### config.mk
export PLATFORM = ihp-sg13g2
export DESIGN_NAME = ctrl_hazard
export DESIGN_NICKNAME = d
export VERILOG_FILES = /design/src/rtl/ctrl_hazard_pkg.sv /design/src/rtl/ctrl_hazard_match.sv /design/src/rtl/ctrl_hazard.sv
export SDC_FILE = /design/constraint.sdc
export NUM_CORES = 1
export LEC_CHECK = 0
export ABC_AREA = 1
export ABC_CLOCK_PERIOD_IN_PS = 1750
export BUFFER_PORTS_ARGS = -buffer_cell sg13g2_buf_2
export CORE_MARGIN = 22
export CORE_UTILIZATION = 46
export CTS_CLUSTER_DIAMETER = 80
export DETAILED_ROUTE_END_ITERATION = 12
export HOLD_SLACK_MARGIN = 0.08
export PLACE_DENSITY_LB_ADDON = 0.1
export SLEW_MARGIN = 20
export SYNTH_ARGS = -nofsm -noshare
export SYNTH_HDL_FRONTEND = slang
export SYNTH_SLANG_ARGS = --single-unit
### constraint.sdc
create_clock -name clk -period 1.75 [get_ports clk]
set_clock_uncertainty 0.15 [all_clocks]
set_input_delay 0.35 -clock clk [delete_from_list [all_inputs] [get_ports clk]]
set_output_delay 0.35 -clock clk [all_outputs]
set_load 0.02 [all_outputs]
### src/rtl/ctrl_hazard_pkg.sv
// Shared definitions for the decode-stage hazard controller: stage indices,
// operand-forwarding encodings, the stall FSM state type and address width.
package ctrl_hazard_pkg;

  localparam int REG_AW_DEF = 5;

  // Pipeline stage indices into the per-stage st_* buses
  localparam int STG_EX  = 0;
  localparam int STG_MEM = 1;
  localparam int STG_WB  = 2;
  localparam int STG_RET = 3;

  // Number of stages that can still produce a hazard (RET never does)
  localparam int N_HAZ_STG = 3;

  typedef enum logic [1:0] {
    FWD_RF  = 2'd0,
    FWD_EX  = 2'd1,
    FWD_MEM = 2'd2,
    FWD_WB  = 2'd3
  } fwd_e;

  typedef enum logic {
    ST_RUN   = 1'b0,
    ST_STALL = 1'b1
  } state_e;

  // Youngest matching stage wins the operand bypass
  function automatic fwd_e youngest_fwd(input logic [N_HAZ_STG-1:0] m);
    if (m[STG_EX])       return FWD_EX;
    else if (m[STG_MEM]) return FWD_MEM;
    else if (m[STG_WB])  return FWD_WB;
    else                 return FWD_RF;
  endfunction

  // Extra stall cycles beyond the first when the youngest producer is at stage k: 2 - k
  function automatic logic [1:0] extra_cycles(input logic [N_HAZ_STG-1:0] m);
    if (m[STG_EX])       return 2'd2;
    else if (m[STG_MEM]) return 2'd1;
    else                 return 2'd0;
  endfunction

endpackage

### src/rtl/ctrl_hazard_match.sv
// hazard_match: compares one decode source address against the destination
// of the EX, MEM and WB stages. Register 0 is hard-wired and never matches.
module hazard_match
  import ctrl_hazard_pkg::*;
#(
  parameter int REG_AW = REG_AW_DEF
) (
  input  logic [REG_AW-1:0]           i_rs,
  input  logic                        i_use,
  input  logic [N_HAZ_STG-1:0]        i_wen,
  input  logic [N_HAZ_STG*REG_AW-1:0] i_rd,
  output logic [N_HAZ_STG-1:0]        o_match
);

  // Per-stage address compare, qualified by write enable and source use
  always_comb begin
    o_match = '0;
    for (int i = 0; i < N_HAZ_STG; i++) begin
      o_match[i] = i_wen[i] & i_use & (i_rd[i*REG_AW +: REG_AW] == i_rs) & (i_rs != '0);
    end
  end

endmodule

### src/rtl/ctrl_hazard.sv
// ctrl_hazard: decode-stage RAW hazard detection, operand forwarding select
// and stall sequencing, with a saturating stalled-cycle counter.
// Build option: define CTRL_HAZARD_FWD_EN to enable EX/MEM/WB bypassing; then
// only a load in EX stalls (one cycle). Without it every in-flight producer
// stalls decode until it has written back (3 - k cycles for youngest stage k).
module ctrl_hazard
  import ctrl_hazard_pkg::*;
#(
  parameter int REG_AW = REG_AW_DEF,
  parameter int CNT_W  = 16
) (
  input  logic                clk,
  input  logic                rst,
  input  logic                id_valid,
  input  logic [REG_AW-1:0]   id_rs1,
  input  logic [REG_AW-1:0]   id_rs2,
  input  logic                id_use1,
  input  logic                id_use2,
  input  logic [3:0]          st_wen,
  input  logic [3:0]          st_load,
  input  logic [4*REG_AW-1:0] st_rd,
  input  logic                flush,
  output logic                stall,
  output logic [1:0]          fwd1,
  output logic [1:0]          fwd2,
  output logic [CNT_W-1:0]    stall_cycles
);

  logic [N_HAZ_STG-1:0] w_m1;
  logic [N_HAZ_STG-1:0] w_m2;
  logic                 w_hazard_cond;
  logic                 w_hazard_now;
  logic [1:0]           w_extra;
  state_e               r_state;
  state_e               w_state_nxt;
  logic [1:0]           r_cnt;
  logic [1:0]           w_cnt_nxt;
  logic [CNT_W-1:0]     r_stall_cycles;
  logic                 w_unused;

  hazard_match #(.REG_AW(REG_AW)) u_match1 (
    .i_rs    (id_rs1),
    .i_use   (id_use1),
    .i_wen   (st_wen[N_HAZ_STG-1:0]),
    .i_rd    (st_rd[N_HAZ_STG*REG_AW-1:0]),
    .o_match (w_m1)
  );

  hazard_match #(.REG_AW(REG_AW)) u_match2 (
    .i_rs    (id_rs2),
    .i_use   (id_use2),
    .i_wen   (st_wen[N_HAZ_STG-1:0]),
    .i_rd    (st_rd[N_HAZ_STG*REG_AW-1:0]),
    .o_match (w_m2)
  );

  // The retired stage and (without bypassing) the load flags never affect the result
  assign w_unused = &{1'b0, st_wen[STG_RET], st_load, st_rd[4*REG_AW-1:3*REG_AW]};

`ifdef CTRL_HAZARD_FWD_EN
  // Only a load still in EX cannot be bypassed; it costs exactly one bubble
  assign w_hazard_cond = (w_m1[STG_EX] | w_m2[STG_EX]) & st_load[STG_EX];
  assign w_extra       = 2'd0;
`else
  // Any in-flight producer blocks decode; the youngest one sets the stall length
  assign w_hazard_cond = (|w_m1) | (|w_m2);
  assign w_extra       = extra_cycles(w_m1 | w_m2);
`endif

  assign w_hazard_now = id_valid & ~flush & w_hazard_cond;

  // FSM state and remaining-cycle register; reset drops any stall in progress at once
  always_ff @(posedge clk or posedge rst) begin
    if (rst) begin
      r_state <= ST_RUN;
      r_cnt   <= 2'd0;
    end else begin
      r_state <= w_state_nxt;
      r_cnt   <= w_cnt_nxt;
    end
  end

  // Next-state: flush aborts, RUN arms a multi-cycle stall, STALL counts down
  always_comb begin
    w_state_nxt = r_state;
    w_cnt_nxt   = r_cnt;
    if (flush) begin
      w_state_nxt = ST_RUN;
      w_cnt_nxt   = 2'd0;
    end else if (r_state == ST_RUN) begin
      if (w_hazard_now && (w_extra != 2'd0)) begin
        w_state_nxt = ST_STALL;
        w_cnt_nxt   = w_extra;
      end
    end else begin
      if (r_cnt <= 2'd1) begin
        w_state_nxt = ST_RUN;
        w_cnt_nxt   = 2'd0;
      end else begin
        w_cnt_nxt   = r_cnt - 2'd1;
      end
    end
  end

  // Outputs: stall from the live hazard or the FSM, suppressed by flush; bypass selects
  always_comb begin
    stall = 1'b0;
    fwd1  = FWD_RF;
    fwd2  = FWD_RF;
    if (!flush) begin
      stall = w_hazard_now | (r_state == ST_STALL);
    end
`ifdef CTRL_HAZARD_FWD_EN
    fwd1 = youngest_fwd(w_m1);
    fwd2 = youngest_fwd(w_m2);
`endif
  end

  // Saturating count of cycles in which decode was held
  always_ff @(posedge clk or posedge rst) begin
    if (rst) begin
      r_stall_cycles <= '0;
    end else if (stall && (r_stall_cycles != {CNT_W{1'b1}})) begin
      r_stall_cycles <= r_stall_cycles + 1'b1;
    end
  end

  assign stall_cycles = r_stall_cycles;

endmodule

* Word level (Yosys, flattened, before mapping)
Cells that the tools add are included.
** Storage, ports and cells
- Output and inout port bits :: 21
- Register bits after elaboration :: 19
** Operators by class
- Equal/unequal tests :: 7
- Reductions and logical operators :: 8
- Add/subtract/negate cells :: 2
- $lt $le $gt $ge :: 1
- Bitwise gates (word level) :: 24
- Muxes and demuxes :: 11
** Operators with widths (number)
- equality test 5 bit :: 6
- bitwise AND 1 bit :: 20
- adder 16 x 1 -> 16 bit (second input constant) :: 1
- inequality test 16 bit (second input constant) :: 1
- 2-to-1 mux 2 bit :: 5
- nonzero test 5 bit :: 2
- 2-to-1 mux 1 bit :: 6
- OR reduction 3 bit :: 2
- nonzero test 3 bit :: 1
- less-or-equal comparator 2 x 1 -> 1 bit (second input constant) :: 1
- logical AND 1 bit :: 2
- bitwise OR 1 bit :: 2
- bitwise OR 2 bit :: 1
- nonzero test 2 bit :: 1
- subtractor 2 x 1 -> 2 bit (second input constant) :: 1
- inverter 1 bit :: 1

* Logic depth before layout (Yosys ltp)
Gate-level depths: netlist of the first run.
- Depth after elaboration :: 11
- Gate-level depth with buffers :: 12

* By module
Synthesis of the first run repeated with hierarchy kept, for this count alone.
** Second synthesis, totals
- Cells, all modules :: 282
- Area total of the unflattened synthesis :: 3186.0 µm²
** By module, submodules not included
- ctrl_hazard :: cells an instance 140, instances 1, area each 1999.4 µm²
- hazard_match :: cells an instance 71, instances 2, area each 593.3 µm²

* Worst setup path after synthesis of the first run
No wires, ideal clock.
- Kind :: reg-to-reg
- Start :: register r_stall_cycles[0] (netlist: stall_cycles[0])
- End :: register r_stall_cycles[0] (netlist: stall_cycles[0])
- Stages on the path, launching flop included :: 11
- Library setup time :: 0.120 ns
- Path slack :: -0.129 ns
- Arrival time :: 1.608 ns
- Clock period less this slack :: 1.879 ns
- Cells stage by stage :: dfrbpq_1 nand2_2 nor3_2 nand4_1 nor3_2 nand4_1 nor3_2 nand3_1 buf_4 nand3_1 nand2_1
** Between the ends
- Cells in the longest elaborated chain, start to end :: 2
- Elaborated cells on any way between the ends :: 3
- Classes of those cells :: add/sub (1); eq/ne (1); reduce/logical (1)
** RTL lines
- start, declared :: line ctrl_hazard.sv:38 : logic [CNT_W-1:0] r_stall_cycles;
- start signal, assigned :: line ctrl_hazard.sv:124 : r_stall_cycles <= r_stall_cycles + 1'b1;
- parallel branches: the longest is 2 deep, another holds adder 16 x 1 -> 16 bit
Parallel ways; which one is timed is not known.
A chain may end at the register's enable or synchronous reset.

* Worst setup path after layout of the first run
- Start :: input port id_rs2[3]
- End :: output port stall
** Between the ends
- Cells in the longest elaborated chain, start to end :: 8
- Elaborated cells on any way between the ends :: 15
- Classes of those cells :: eq/ne (3); mux (1); bitwise (9); reduce/logical (2)
** RTL lines
- start, declared :: line ctrl_hazard.sv:16 : input logic [REG_AW-1:0] id_rs2,
- equality test 5 bit :: line ctrl_hazard_match.sv:19 : o_match[i] = i_wen[i] & i_use & (i_rd[i*REG_AW +: REG_AW] == i_rs) & (i_rs != '0);
- bitwise AND 1 bit (2 in series) :: line ctrl_hazard_match.sv:19
- OR reduction 3 bit (*) :: line ctrl_hazard.sv:66 : assign w_hazard_cond = (|w_m1) | (|w_m2);
- bitwise OR 1 bit (*) :: line ctrl_hazard.sv:66
- bitwise AND 1 bit (*) :: line ctrl_hazard.sv:70 : assign w_hazard_now = id_valid & ~flush & w_hazard_cond;
- bitwise OR 1 bit (*) :: line ctrl_hazard.sv:111 : stall = w_hazard_now | (r_state == ST_STALL);
- 2-to-1 mux 1 bit (*) :: line ctrl_hazard.sv:110 : if (!flush) begin
- end, declared :: line ctrl_hazard.sv:23 : output logic stall,
Mark *: on every way between the ends. The rest lies on a longest branch, timed or not.

==> results of run 1 <==
## logic make-up (layout without fill, tap and decap cells)
group                  after synthesis  in the layout  synth area share
other                                1              4          0.002639
XOR/XNOR                            22             22            0.1161
AND/OR/NAND/NOR                    118            118            0.3701
AO/OA/AOI/OAI                       27             27           0.09623
flip-flops                          19             19            0.3384
buffers and inverters               34            119           0.07652
## power groups by stage
stage / Sequential (W) / Clock [W] / Combinational [W]
floorplan: 0.000664 / 0 / 0.0000890
global placement: 0.000641 / 0 / 0.000199
detailed placement: 0.000642 / 0 / 0.000202
CTS: 0.000634 / 0.000226 / 0.000204
global route: 0.000635 / 0.000241 / 0.000245
finish: 0.000634 / 0.000217 / 0.000224
## cells in the final DEF (no fill, tap or decap), types with 2 or more instances in the layout
| cell | count |
|---|---|
| xnor2_1 | 19 |
| nand2_2 | 3 |
| nor3_1 | 3 |
| tielo | 4 |
| nand4_1 | 6 |
| nor2b_1 | 5 |
| a22oi_1 | 6 |
| buf_1 | 23 |
| dfrbpq_2 | 2 |
| dfrbpq_1 | 17 |
| a21oi_2 | 2 |
| nor3_2 | 5 |
| a21oi_1 | 9 |
| buf_8 | 6 |
| o21ai_1 | 8 |
| nor2_1 | 16 |
| inv_1 | 25 |
| nand2_1 | 35 |
| xor2_1 | 3 |
| nand2b_1 | 4 |
| buf_4 | 7 |
| buf_2 | 55 |
| nand3_1 | 37 |
## through the flow
stage / instances / util / total power, W
final: 309 / 0.6416 / 0.001076
after global routing: 309 / 0.6416 / 0.001121
after CTS: 308 / 0.6109 / 0.001065
after detailed placement: 299 / 0.5903 / 0.0008433
after global placement: 299 / 0.5903 / 0.0008402
after floorplan: 224 / - / 0.0007529
## sequential cells by signal, indices dropped and copies added (netlist names)
signal,count
r_state,1
stall_cycles,16
r_cnt,2
## worst min-delay path by stage
stage | start | endpoint | cells past startpoint
floorplan | r_state | r_state | 1
global placement | r_cnt[1] | r_cnt[1] | 2
global route | r_state | r_state | 1
detailed placement | stall_cycles[8] | stall_cycles[8] | 2
finish | r_state | r_state | 1
CTS | stall_cycles[8] | stall_cycles[8] | 2
## repair_timing
item                                    in CTS  in global routing
pin swaps                                    0                  7
hold buffers                                 0                  0
gates resized for setup                      2                 22
endpoints found under the setup margin       1                 16
setup buffers                                1                  1
## routing by layer
| metal | vias up | GRT usage |
|---|---|---|
| Metal4 | 0 | 0 |
| Metal3 | 40 | 0.1032 |
| Metal1 | 921 | - |
| Metal2 | 694 | 0.1516 |
| Metal5 | - | 0 |
## area by class of cell
cell class | count | share of cell area
Multi-Input combinational cell | 167 | 0.4418
Sequential cell | 19 | 0.2509
Timing Repair Buffer | 85 | 0.2328
Inverter | 26 | 0.04189
Clock buffer | 7 | 0.02338
Tie cell | 4 | 0.007793
Clock inverter | 1 | 0.001461
## critical path: cells and delay by family
| kind | cells | cell delay, ns |
|---|---|---|
| buffers and inverters | 4 | 0.30 |
| and+or+nand+nor | 7 | 0.51 |
==> summary.md, run 1 <==
| Metric | Value |
|---|---|
| Most common cell on crit path | buf_8 |
| Seq. cell area | 934.4 sq um |
| Dpl ws | -0.02373 ns |
| Syn Area/Cell | 12.45 sq um |
| Wire per inst | 21.01 um |
| Dpl hpwl | 5362 um |
| DR top layer | Metal4 |
| Final period util | 0.9514 |
| Largest net degree at the start of global routing | 9 |
| CP Class | in -> out |
| Crit. Startpoint | id_rs2[3] |
| Worst-margin pin slew | 0.2103 ns |
| CTS tree | done |
| Placer Congestion | 0.4895 |
| Synth warn | 1 |
| Crit path max fanout | 3 |
| Tightest Hold Check Type | reg -> reg |
| Synthesized cell area | 0.002751 sq mm |
| Synth area leader | dfrbpq_1 |
| CTS Root Cell | buf_4 |
| Logic gate share of total power | 0.209 |
| TNS Setup | 0 ns |
| Total Wirelength | 6493 um |
| Metal2 WL | 3485 um |
| First-pass GRT wire length | 10020 um |
| Post-Syn Instances | 221 |
| Initial Util | 0.4737 |
| Sequential share of power | 0.590 |
| Num ports | 65 |
| Setup slack after layout | 0.08502 ns |
| Area growth syn-to-layout | 35.42% |
| Setup crit end | stall |
| Worst R2R Path Depth | 11 |
| Fin Hold WS | 0.1612 ns |
| Pwr dens | 288.8 mW/mm^2 |
| Row count | 20 |
| Register-to-register path setup slack | 0.14 ns |
| CTS Sinks | 19 |
| Finished Cell Area | 0.003725 sq mm |
| Final min period | 1.665 ns |
| Clock Pin Slew Worst Setup and Hold Paths | 0.04 ns |
| Psw | 0.0002275 W |
| IO buf count | 50 |
| Critical Path RT | 1.25 ns |
| Worst setup EP type | primary output |
| Launch point of the worst reg-to-reg path | stall_cycles[1] |
| Top_reg_cell synth | dfrbpq_1 |
| Num CTS Buffers | 5 |
| Final setup viols | 0 |
| Number of synthesized register bits | 19 |
| Share of layout cells above drive strength 1 | 0.2751 |
| Later-pin clock latency in the skew report | 0.18 ns |
| CP arrival | 1.16 ns |
| Max Transition Viols Final | 0 |
| Routed vias | 1655 |
| Worst path max stage delay | 0.11 ns |
| Worst Setup Start Kind | input port |
| Reg-to-reg endpoint | stall_cycles[6] |
| Ant. Diodes | 0 |
| Post-synth cell types | 24 |
| Number of fill cells | 332 |
| Placed inst area | 0.003427 sq mm |
| Sw Ratio | 0.2115 |
| Grt total ovfl | 0 |
| Sequential area share after synthesis | 0.3384 |
| Final-stage net count | 352 |
| Vias in the first global route | 1717 |
| CTS H-tree lvls | 2 |
| Die H | 121.3 um |
| Tapcell Cnt | 0 |
| Fin. Hold Viols | 0 |
| First-pass iteration count of the detailed router | 4 |
| Synth top area share | 0.3384 |
| Synth top cells by count | 37 x nand3_1, 36 x nand2_1, 26 x inv_1 |
| Max stage delay cell, worst path | buf_2 |
| DRC | 0 |
| Antenna viol nets, final | 0 |
| Total GRT Usage | 0.06217 |
| Antenna violations before repair | 0 |
| Clk buf depth | 2 |
| Initial drt markers | 55 |
| Cell with the most instances after synthesis | nand3_1 |
| Max Cap Viol | 0 |
| Multi-input gate area | 0.001646 sq mm |
| Via-to-Cell Ratio | 5.356 |
| Normalized max-slew margin | 0.9161 |
| Outcome | finished, final reports clean |
| Core Area | 0.005806 sq mm |
| CP cell instances | buf_8, inv_1, nand3_1, nor3_2, buf_2, nor3_1, nor2_1, nand2_1, nand2b_1, nand2_2, buf_8 |
| Clock share of power | 0.202 |
| Metal4 wire length | 163 um |
| Internal | 0.0008480 W |
| Max-fanout violation count | 0 |
| Die area | 0.01472 sq mm |
| Routed Metal3 length | 2844 um |
| Area contributors post-synth | dfrbpq_1 34%, nand3_1 12%, xnor2_1 10% |
| Leakage power | 149.2 nW |
| Die X | 121.3 um |
| Worst VDD drop | 8121 uV |
| FMAX | 0.6006 GHz |
No activity file was read; power rests on OpenSTA's default activity.
==> inputs of run 2 (changes only) <==
Settings changed: CORE_UTILIZATION 46 to 48, PLACE_DENSITY set to 0.78, PLACE_DENSITY_LB_ADDON 0.1 to not set, SYNTH_HIERARCHICAL set to 1.
==> run 2 against run 1 <==
  * Clock power is 2% higher
  * Sequential share of layout area is 4.0 points lower
  * Largest cell class unchanged
  * Synthesized area is 16% higher
  * Combinational power is 28% higher
  * Sequential power is 2% higher
  * Die area is 6.9% higher
  * Final area is 19% higher
  * First-iteration DRC count is 89% higher
  * Count of clock-buffer cells in the layout stayed put
  * The run now ends with setup timing unresolved
  * Non-clock buffer count is 20 higher
  * Setup slack worse by 0.12 ns
  * Critical endpoint unchanged
==> summary.md, run 2 <==
| Metric | Value |
|---|---|
| Worst setup EP type | primary output |
| Worst path max stage delay | 0.11 ns (about the same) |
| Cell with the most instances after synthesis | nand2_1 |
| Die area | 0.01574 sq mm (+6.9%) |
| Placed insts | 367 (+23%) |
| Largest register FFs | 16 (unchanged) |
| Multi-input gate area | 0.001985 sq mm (+21%) |
| First-pass iteration count of the detailed router | 4 (unchanged) |
| Area contributors post-synth | dfrbpq_1 29%, nand2_1 16%, nand3_1 10% |
| TNS Setup | -0.03726 ns (-0.03726 ns) |
| Number of synthesized register bits | 19 (unchanged) |
| Post-Route Utilization | 0.6912 (+0.04962) |
| Normalized max-slew margin | 0.9042 (-0.01194) |
| Final setup viols | 1 (+1) |
| Crit path max fanout | 3 (unchanged) |
| Initial Util | 0.4948 (+0.02104) |
| Tightest Hold Check Type | reg -> reg |
| Post-Syn Instances | 282 (+28%) |
| Synth warn | 5 (+4) |
| CTS H-tree lvls | 2 (unchanged) |
| Clock Pin Slew Worst Setup and Hold Paths | 0.04 ns (about the same) |
| CTS tree | done |
| Via-to-Cell Ratio | 5.105 (-4.7%) |
| Routed vias | 1986 (+20%) |
| Most common cell after layout, fill and taps aside | nand2_1 |
| IO buf count | 50 (unchanged) |
| Antenna viol nets, final | 0 (unchanged) |
| CP cell instances | buf_8, buf_8, inv_4, nand2_1, nand2_1, nor2_1, nand2_1, nor2_2, nor2_2, a21oi_2, inv_2, nand3_1, buf_8, buf_16 |
| Critical Path RT | 1.25 ns (about the same) |
| Vias in the first global route | 1934 (+13%) |
| Violated checks | setup timing |
| CP Class | in -> out |
| Seq. cell area | 936.2 sq um (+0.19%) |
| DRC | 0 (unchanged) |
| Max-fanout violation count | 0 (unchanged) |
| Synth top area share | 0.2921 (-0.04627) |
| Die X | 125.5 um (+3.4%) |
| Share of layout cells above drive strength 1 | 0.3445 (+0.06939) |
| Grt total ovfl | 0 (unchanged) |
| Fin Hold WS | 0.1601 ns (-0.001108 ns) |
| Synthesized cell area | 0.003186 sq mm (+16%) |
| FMAX | 0.5595 GHz (-6.8%) |
| Syn Area/Cell | 11.30 sq um (-9.2%) |
| Cell family with most CP delay | simple AND/OR/NAND/NOR gates |
| Dpl ws | -0.05186 ns (-0.02812 ns) |
| Leakage power | 150.6 nW (+0.94%) |
| Outcome | complete, but fails checks |
| Worst Setup Start Kind | input port |
| Area growth syn-to-layout | 39.69% |
| Post-synth cell types | 22 (-8.3%) |
| Antenna violations before repair | 0 (unchanged) |
| Dpl hpwl | 5929 um (+11%) |
| Post-route insts no fill | 389 (+26%) |
| Fin. Hold Viols | 0 (unchanged) |
| Final period util | 1.021 (+0.06988) |
| Routed Metal3 length | 2976 um (+4.6%) |
| Worst VDD drop | 2276 uV (-72%) |
| WP buf/inv | 6 (+2) |
| Pwr dens | 259.4 mW/mm^2 (-10%) |
| Final-stage net count | 432 (+23%) |
| Core Area | 0.006439 sq mm (+11%) |
| DR top layer | Metal4 |
| Synth top cells by count | 70 x nand2_1, 37 x inv_1, 36 x nand3_1, 36 x nor2_1, 19 x dfrbpq_1 |
| Row count | 21 (+5.0%) |
| Most frequent cells in the layout | 63 x nand2_1, 52 x buf_2, 37 x inv_1, 37 x buf_1, 36 x nand3_1 |
| Num ports | 65 (unchanged) |
| Max stage delay cell, worst path | nand3_1 |
| Synth area leader | dfrbpq_1 |
| Total GRT Usage | 0.06535 (+0.003176) |
| Max Cap Viol | 0 (unchanged) |
| Metal2 WL | 4631 um (+33%) |
| Later-pin clock latency in the skew report | 0.19 ns (about the same) |
| Number of fill cells | 359 (+8.1%) |
| CTS Sinks | 19 (unchanged) |
| Sequential area share after synthesis | 0.2921 (-0.04627) |
| First-pass GRT wire length | 11630 um (+16%) |
| Max Transition Viols Final | 0 (unchanged) |
| Final min period | 1.787 ns (+0.1223 ns) |
| Ant. Diodes | 0 (unchanged) |
| Top_reg_cell synth | dfrbpq_1 |
| Metal4 wire length | 202 um (+24%) |
| Tapcell Cnt | 0 (unchanged) |
| Largest net degree at the start of global routing | 9 (unchanged) |
| Initial drt markers | 104 (+89%) |
| Worst-margin pin slew | 0.2402 ns (+0.02995 ns) |
| Unrepaired setup endpoints after global routing | yes |
| Total Wirelength | 7810 um (+20%) |
| CTS Root Cell | buf_4 |
| CP arrival | 1.29 ns (+0.13 ns) |
| Placer Congestion | 0.5561 (+14%) |
| Num CTS Buffers | 5 (unchanged) |
| Wire per inst | 20.08 um (-4.5%) |
| Die H | 125.5 um (+3.4%) |
| Clk buf depth | 2 (unchanged) |
| Setup slack after layout | -0.03726 ns (-0.1223 ns) |
==> run 2: worst register-to-register path, stage delays in order (launching register included) <==
cell and delay (ns):
dfrbpq_2 0.21, nand2_2 0.08, nor3_2 0.10, nand4_1 0.13
buf_2 0.12, nor3_2 0.11, nand4_1 0.10, buf_2 0.12
nor3_2 0.10, nand3_1 0.12, buf_2 0.13, nand3_1 0.05
nand2_1 0.07
==> run 2: final cells by class <==
cell class                 instances  share of cell area
timing repair buffer             105              0.2560
clock inverter                     1            0.001223
inverter                          43             0.06033
sequential                        19              0.2104
tie                                4            0.006523
clock buffer                       7             0.01957
multi-input combinational        210              0.4460
==> run 2: worst paths after layout <==
kind                               endpoint             from  depth (start not counted)  slack, ns
max                                   stall        id_rs2[1]                         14      -0.04
min                                r_cnt[1]         r_cnt[1]                          2       0.16
min in group asynchronous   stall_cycles[5]              rst                          2       0.31
max in group asynchronous   stall_cycles[7]              rst                          3       0.83
max reg2reg                stall_cycles[13]  stall_cycles[1]                         12       0.03
min reg2reg                        r_cnt[1]         r_cnt[1]                          2       0.16
==> run 2: kinds of logic (layout without fill, tap and decap cells) <==
kind of cell | count (synthesis) | count (layout) | synth area share
buffers and inverters | 52 | 156 | 0.1116
DFF | 19 | 19 | 0.2921
other | 1 | 4 | 0.002278
xor gates and xnor gates | 20 | 20 | 0.09112
AOI/OAI and AO/OA | 12 | 12 | 0.03473
and+or+nand+nor | 178 | 178 | 0.4681
==> run 2: report_power, final <==
part	internal, W	switching [W]
clock	0.000119	0.000101
sequential	0.000628	0.0000186
combinational	0.000138	0.000149
==> run 2: repair_timing <==
action                                  in CTS  in global routing
setup buffers                                9                  6
endpoints found under the setup margin      11                 17
hold buffers                                 0                  0
gates resized for setup                      4                 43
pin swaps                                    3                 21
==> run 2: layer usage <==
metal / GRT usage / vias up
Metal2: 0.1812 / 856
Metal4: 0 / 0
Metal5: 0 / -
Metal3: 0.09153 / 42
Metal1: - / 1088
==> run 2: through the flow <==
| stage | area [sq um] | power, W |
|---|---|---|
| 4_1_cts | 4169 | 0.001122 |
| 5_1_grt | 4451 | 0.001212 |
| 3_5_place_dp | 3970 | 0.0008968 |
| 2_1_floorplan | 3211 | 0.0007839 |
| 3_3_place_gp | 3970 | 0.0008857 |
| 6_report | 4451 | 0.001155 |
==> inputs of run 3 (changes only) <==
Settings changed: PLACE_DENSITY 0.78 to 0.87, SKIP_CTS_REPAIR_TIMING set to 1.
==> run 3 against run 2 <==
  * The run now ends clean
  * Combinational power about the same
  * Critical endpoint unchanged
  * First-iteration DRC count up 13%
  * Sequential power barely moved
==> summary.md, run 3 (synthesis gave the netlist of run 2 again) <==
| Metric | Value |
|---|---|
| Worst-margin pin slew | 0.2157 ns (-0.02451 ns) |
| Die X | 125.5 um (unchanged) |
| Worst path max stage delay | 0.14 ns (+0.03 ns) |
| Most frequent cells in the layout | 60 x nand2_1, 48 x buf_2, 37 x inv_1 |
| Final min period | 1.721 ns (-0.06631 ns) |
| Largest register FFs | 16 (unchanged) |
| Dpl ws | -0.04700 ns (+0.004857 ns) |
| DRC | 0 (unchanged) |
| Normalized max-slew margin | 0.9140 (+0.009776) |
| CTS H-tree lvls | 2 (unchanged) |
| CP arrival | 1.22 ns (-0.07 ns) |
| Most common cell after layout, fill and taps aside | nand2_1 |
| Most common cell on crit path | nor2_2 |
| Largest net degree at the start of global routing | 9 (unchanged) |
| Final-stage net count | 425 (-1.6%) |
| First-pass iteration count of the detailed router | 4 (unchanged) |
| Max Cap Viol | 0 (unchanged) |
| First-pass GRT wire length | 11040 um (-5.1%) |
| Critical Path RT | 1.25 ns (about the same) |
| Wire per inst | 20.27 um (+0.95%) |
| Tapcell Cnt | 0 (unchanged) |
| Total GRT Usage | 0.06171 (-0.003641) |
| Number of fill cells | 315 (-12%) |
| Clock Pin Slew Worst Setup and Hold Paths | 0.04 ns (about the same) |
| CTS tree | done |
| Ant. Diodes | 0 (unchanged) |
| Routed vias | 2000 (+0.70%) |
| Max Transition Viols Final | 0 (unchanged) |
| Crit path max fanout | 6 (+3) |
| IO buf count | 50 (unchanged) |
| Area growth syn-to-layout | 37.87% |
| Vias in the first global route | 1894 (-2.1%) |
| CP cell instances | buf_4, nor2_2, nand3_1, nand2_1, nor2_2, nor2_2, a21oi_2, inv_2, nand3_1, buf_8, buf_16 |
| Placer Congestion | 0.5642 (+1.5%) |
| Fin. Hold Viols | 0 (unchanged) |
| CP Class | in -> out |
| Die area | 0.01574 sq mm (unchanged) |
| Via-to-Cell Ratio | 5.236 (+2.6%) |
| Fin Hold WS | 0.1692 ns (+0.009075 ns) |
| Setup slack after layout | 0.02905 ns (+0.06631 ns) |
| Worst setup EP type | primary output |
| Final period util | 0.9834 (-0.03789) |
| Clk buf depth | 2 (unchanged) |
| Dpl hpwl | 5975 um (+0.78%) |
| Worst VDD drop | 2340 uV (+2.8%) |
| Initial drt markers | 117 (+13%) |
| Grt total ovfl | 0 (unchanged) |
| Worst Setup Start Kind | input port |
| Leakage power | 163.1 nW (+8.3%) |
| Row count | 21 (unchanged) |
| Final setup viols | 0 (-1) |
| Max-fanout violation count | 0 (unchanged) |
| Num CTS Buffers | 5 (unchanged) |
| Num ports | 65 (unchanged) |
| CTS Root Cell | buf_4 |
| Placed inst area | 0.003912 sq mm (-1.5%) |
| Outcome | finished, final reports clean |
| Unrepaired setup endpoints after global routing | yes |
| Share of layout cells above drive strength 1 | 0.3298 (-0.01463) |
| Total Wirelength | 7742 um (-0.87%) |
| CTS Sinks | 19 (unchanged) |
| Initial Util | 0.4948 (unchanged) |
| Core Area | 0.006439 sq mm (unchanged) |
| Max stage delay cell, worst path | nand3_1 |
| Antenna violations before repair | 0 (unchanged) |
| Antenna viol nets, final | 0 (unchanged) |
| Die H | 125.5 um (unchanged) |
| Tightest Hold Check Type | reg -> reg |
| Later-pin clock latency in the skew report | 0.18 ns (about the same) |
| Pwr dens | 260.8 mW/mm^2 (+0.54%) |
| Finished Cell Area | 0.004393 sq mm (-1.3%) |
| FMAX | 0.5811 GHz (+3.9%) |
[run 3: cell types whose count changed in the layout (fill, tap and decap cells not counted), sizes merged]
| cell | before | now |
|---|---|---|
| buf | 112 | 105 |
[run 3: metal layers]
layer	vias to the layer above	global-route usage	part of all wire	wire length, um
Metal1	1076	-	-	-
Metal2	864	0.1713	0.59	4586
Metal3	60	0.08632	0.37	2898
Metal4	0	0	0.033	257
Metal5	-	0	0	0
[run 3: path summary, 6_finish.rpt]
| check | startpoint | to | slack [ns] | cells past startpoint |
|---|---|---|---|---|
| worst min-delay path | r_cnt[1] | r_cnt[1] | 0.17 | 2 |
| max in group asynchronous | rst | r_cnt[1] | 0.87 | 3 |
| worst min register to register | r_cnt[1] | r_cnt[1] | 0.17 | 2 |
| worst max register to register | stall_cycles[3] | stall_cycles[5] | 0.10 | 12 |
| min in group asynchronous | rst | stall_cycles[6] | 0.30 | 2 |
| worst max-delay path | id_rs1[3] | stall | 0.03 | 11 |
[run 3: report_power, final]
| group | switching [W] | internal [W] |
|---|---|---|
| clock | 0.0000919 | 0.000119 |
| sequential | 0.0000176 | 0.000628 |
| combinational | 0.000152 | 0.000137 |
| total | 0.000261 | 0.000884 |
[run 3: worst max-delay path: cells and delay by family]
kind,cells,cell delay [ns]
buf+inv,4,0.29
simple gates,6,0.50
compound gates,1,0.07
[run 3: through the flow]
step / TNS (ns) / cells / util / total power, W
floorplan: -1.228 / 285 / - / 0.0007839
global placement: -0.06535 / 363 / 0.6075 / 0.0008757
CTS: -0.4240 / 371 / 0.6219 / 0.001097
global route: -0.1557 / 382 / 0.6822 / 0.001191
finish: 0 / 382 / 0.6822 / 0.001146
detailed placement: -0.3206 / 363 / 0.6075 / 0.0008861
[run 3: layout make-up]
class                           instances  area, sq um  share of cell area
Clock buffer                            7        87.09             0.01983
Tie cell                                4        29.03            0.006609
Multi-Input combinational cell        210         1960              0.4461
Clock inverter                          1        5.443            0.001239
Sequential cell                        19        936.2              0.2131
Inverter                               43        268.5             0.06113
Timing Repair Buffer                   98         1107              0.2520
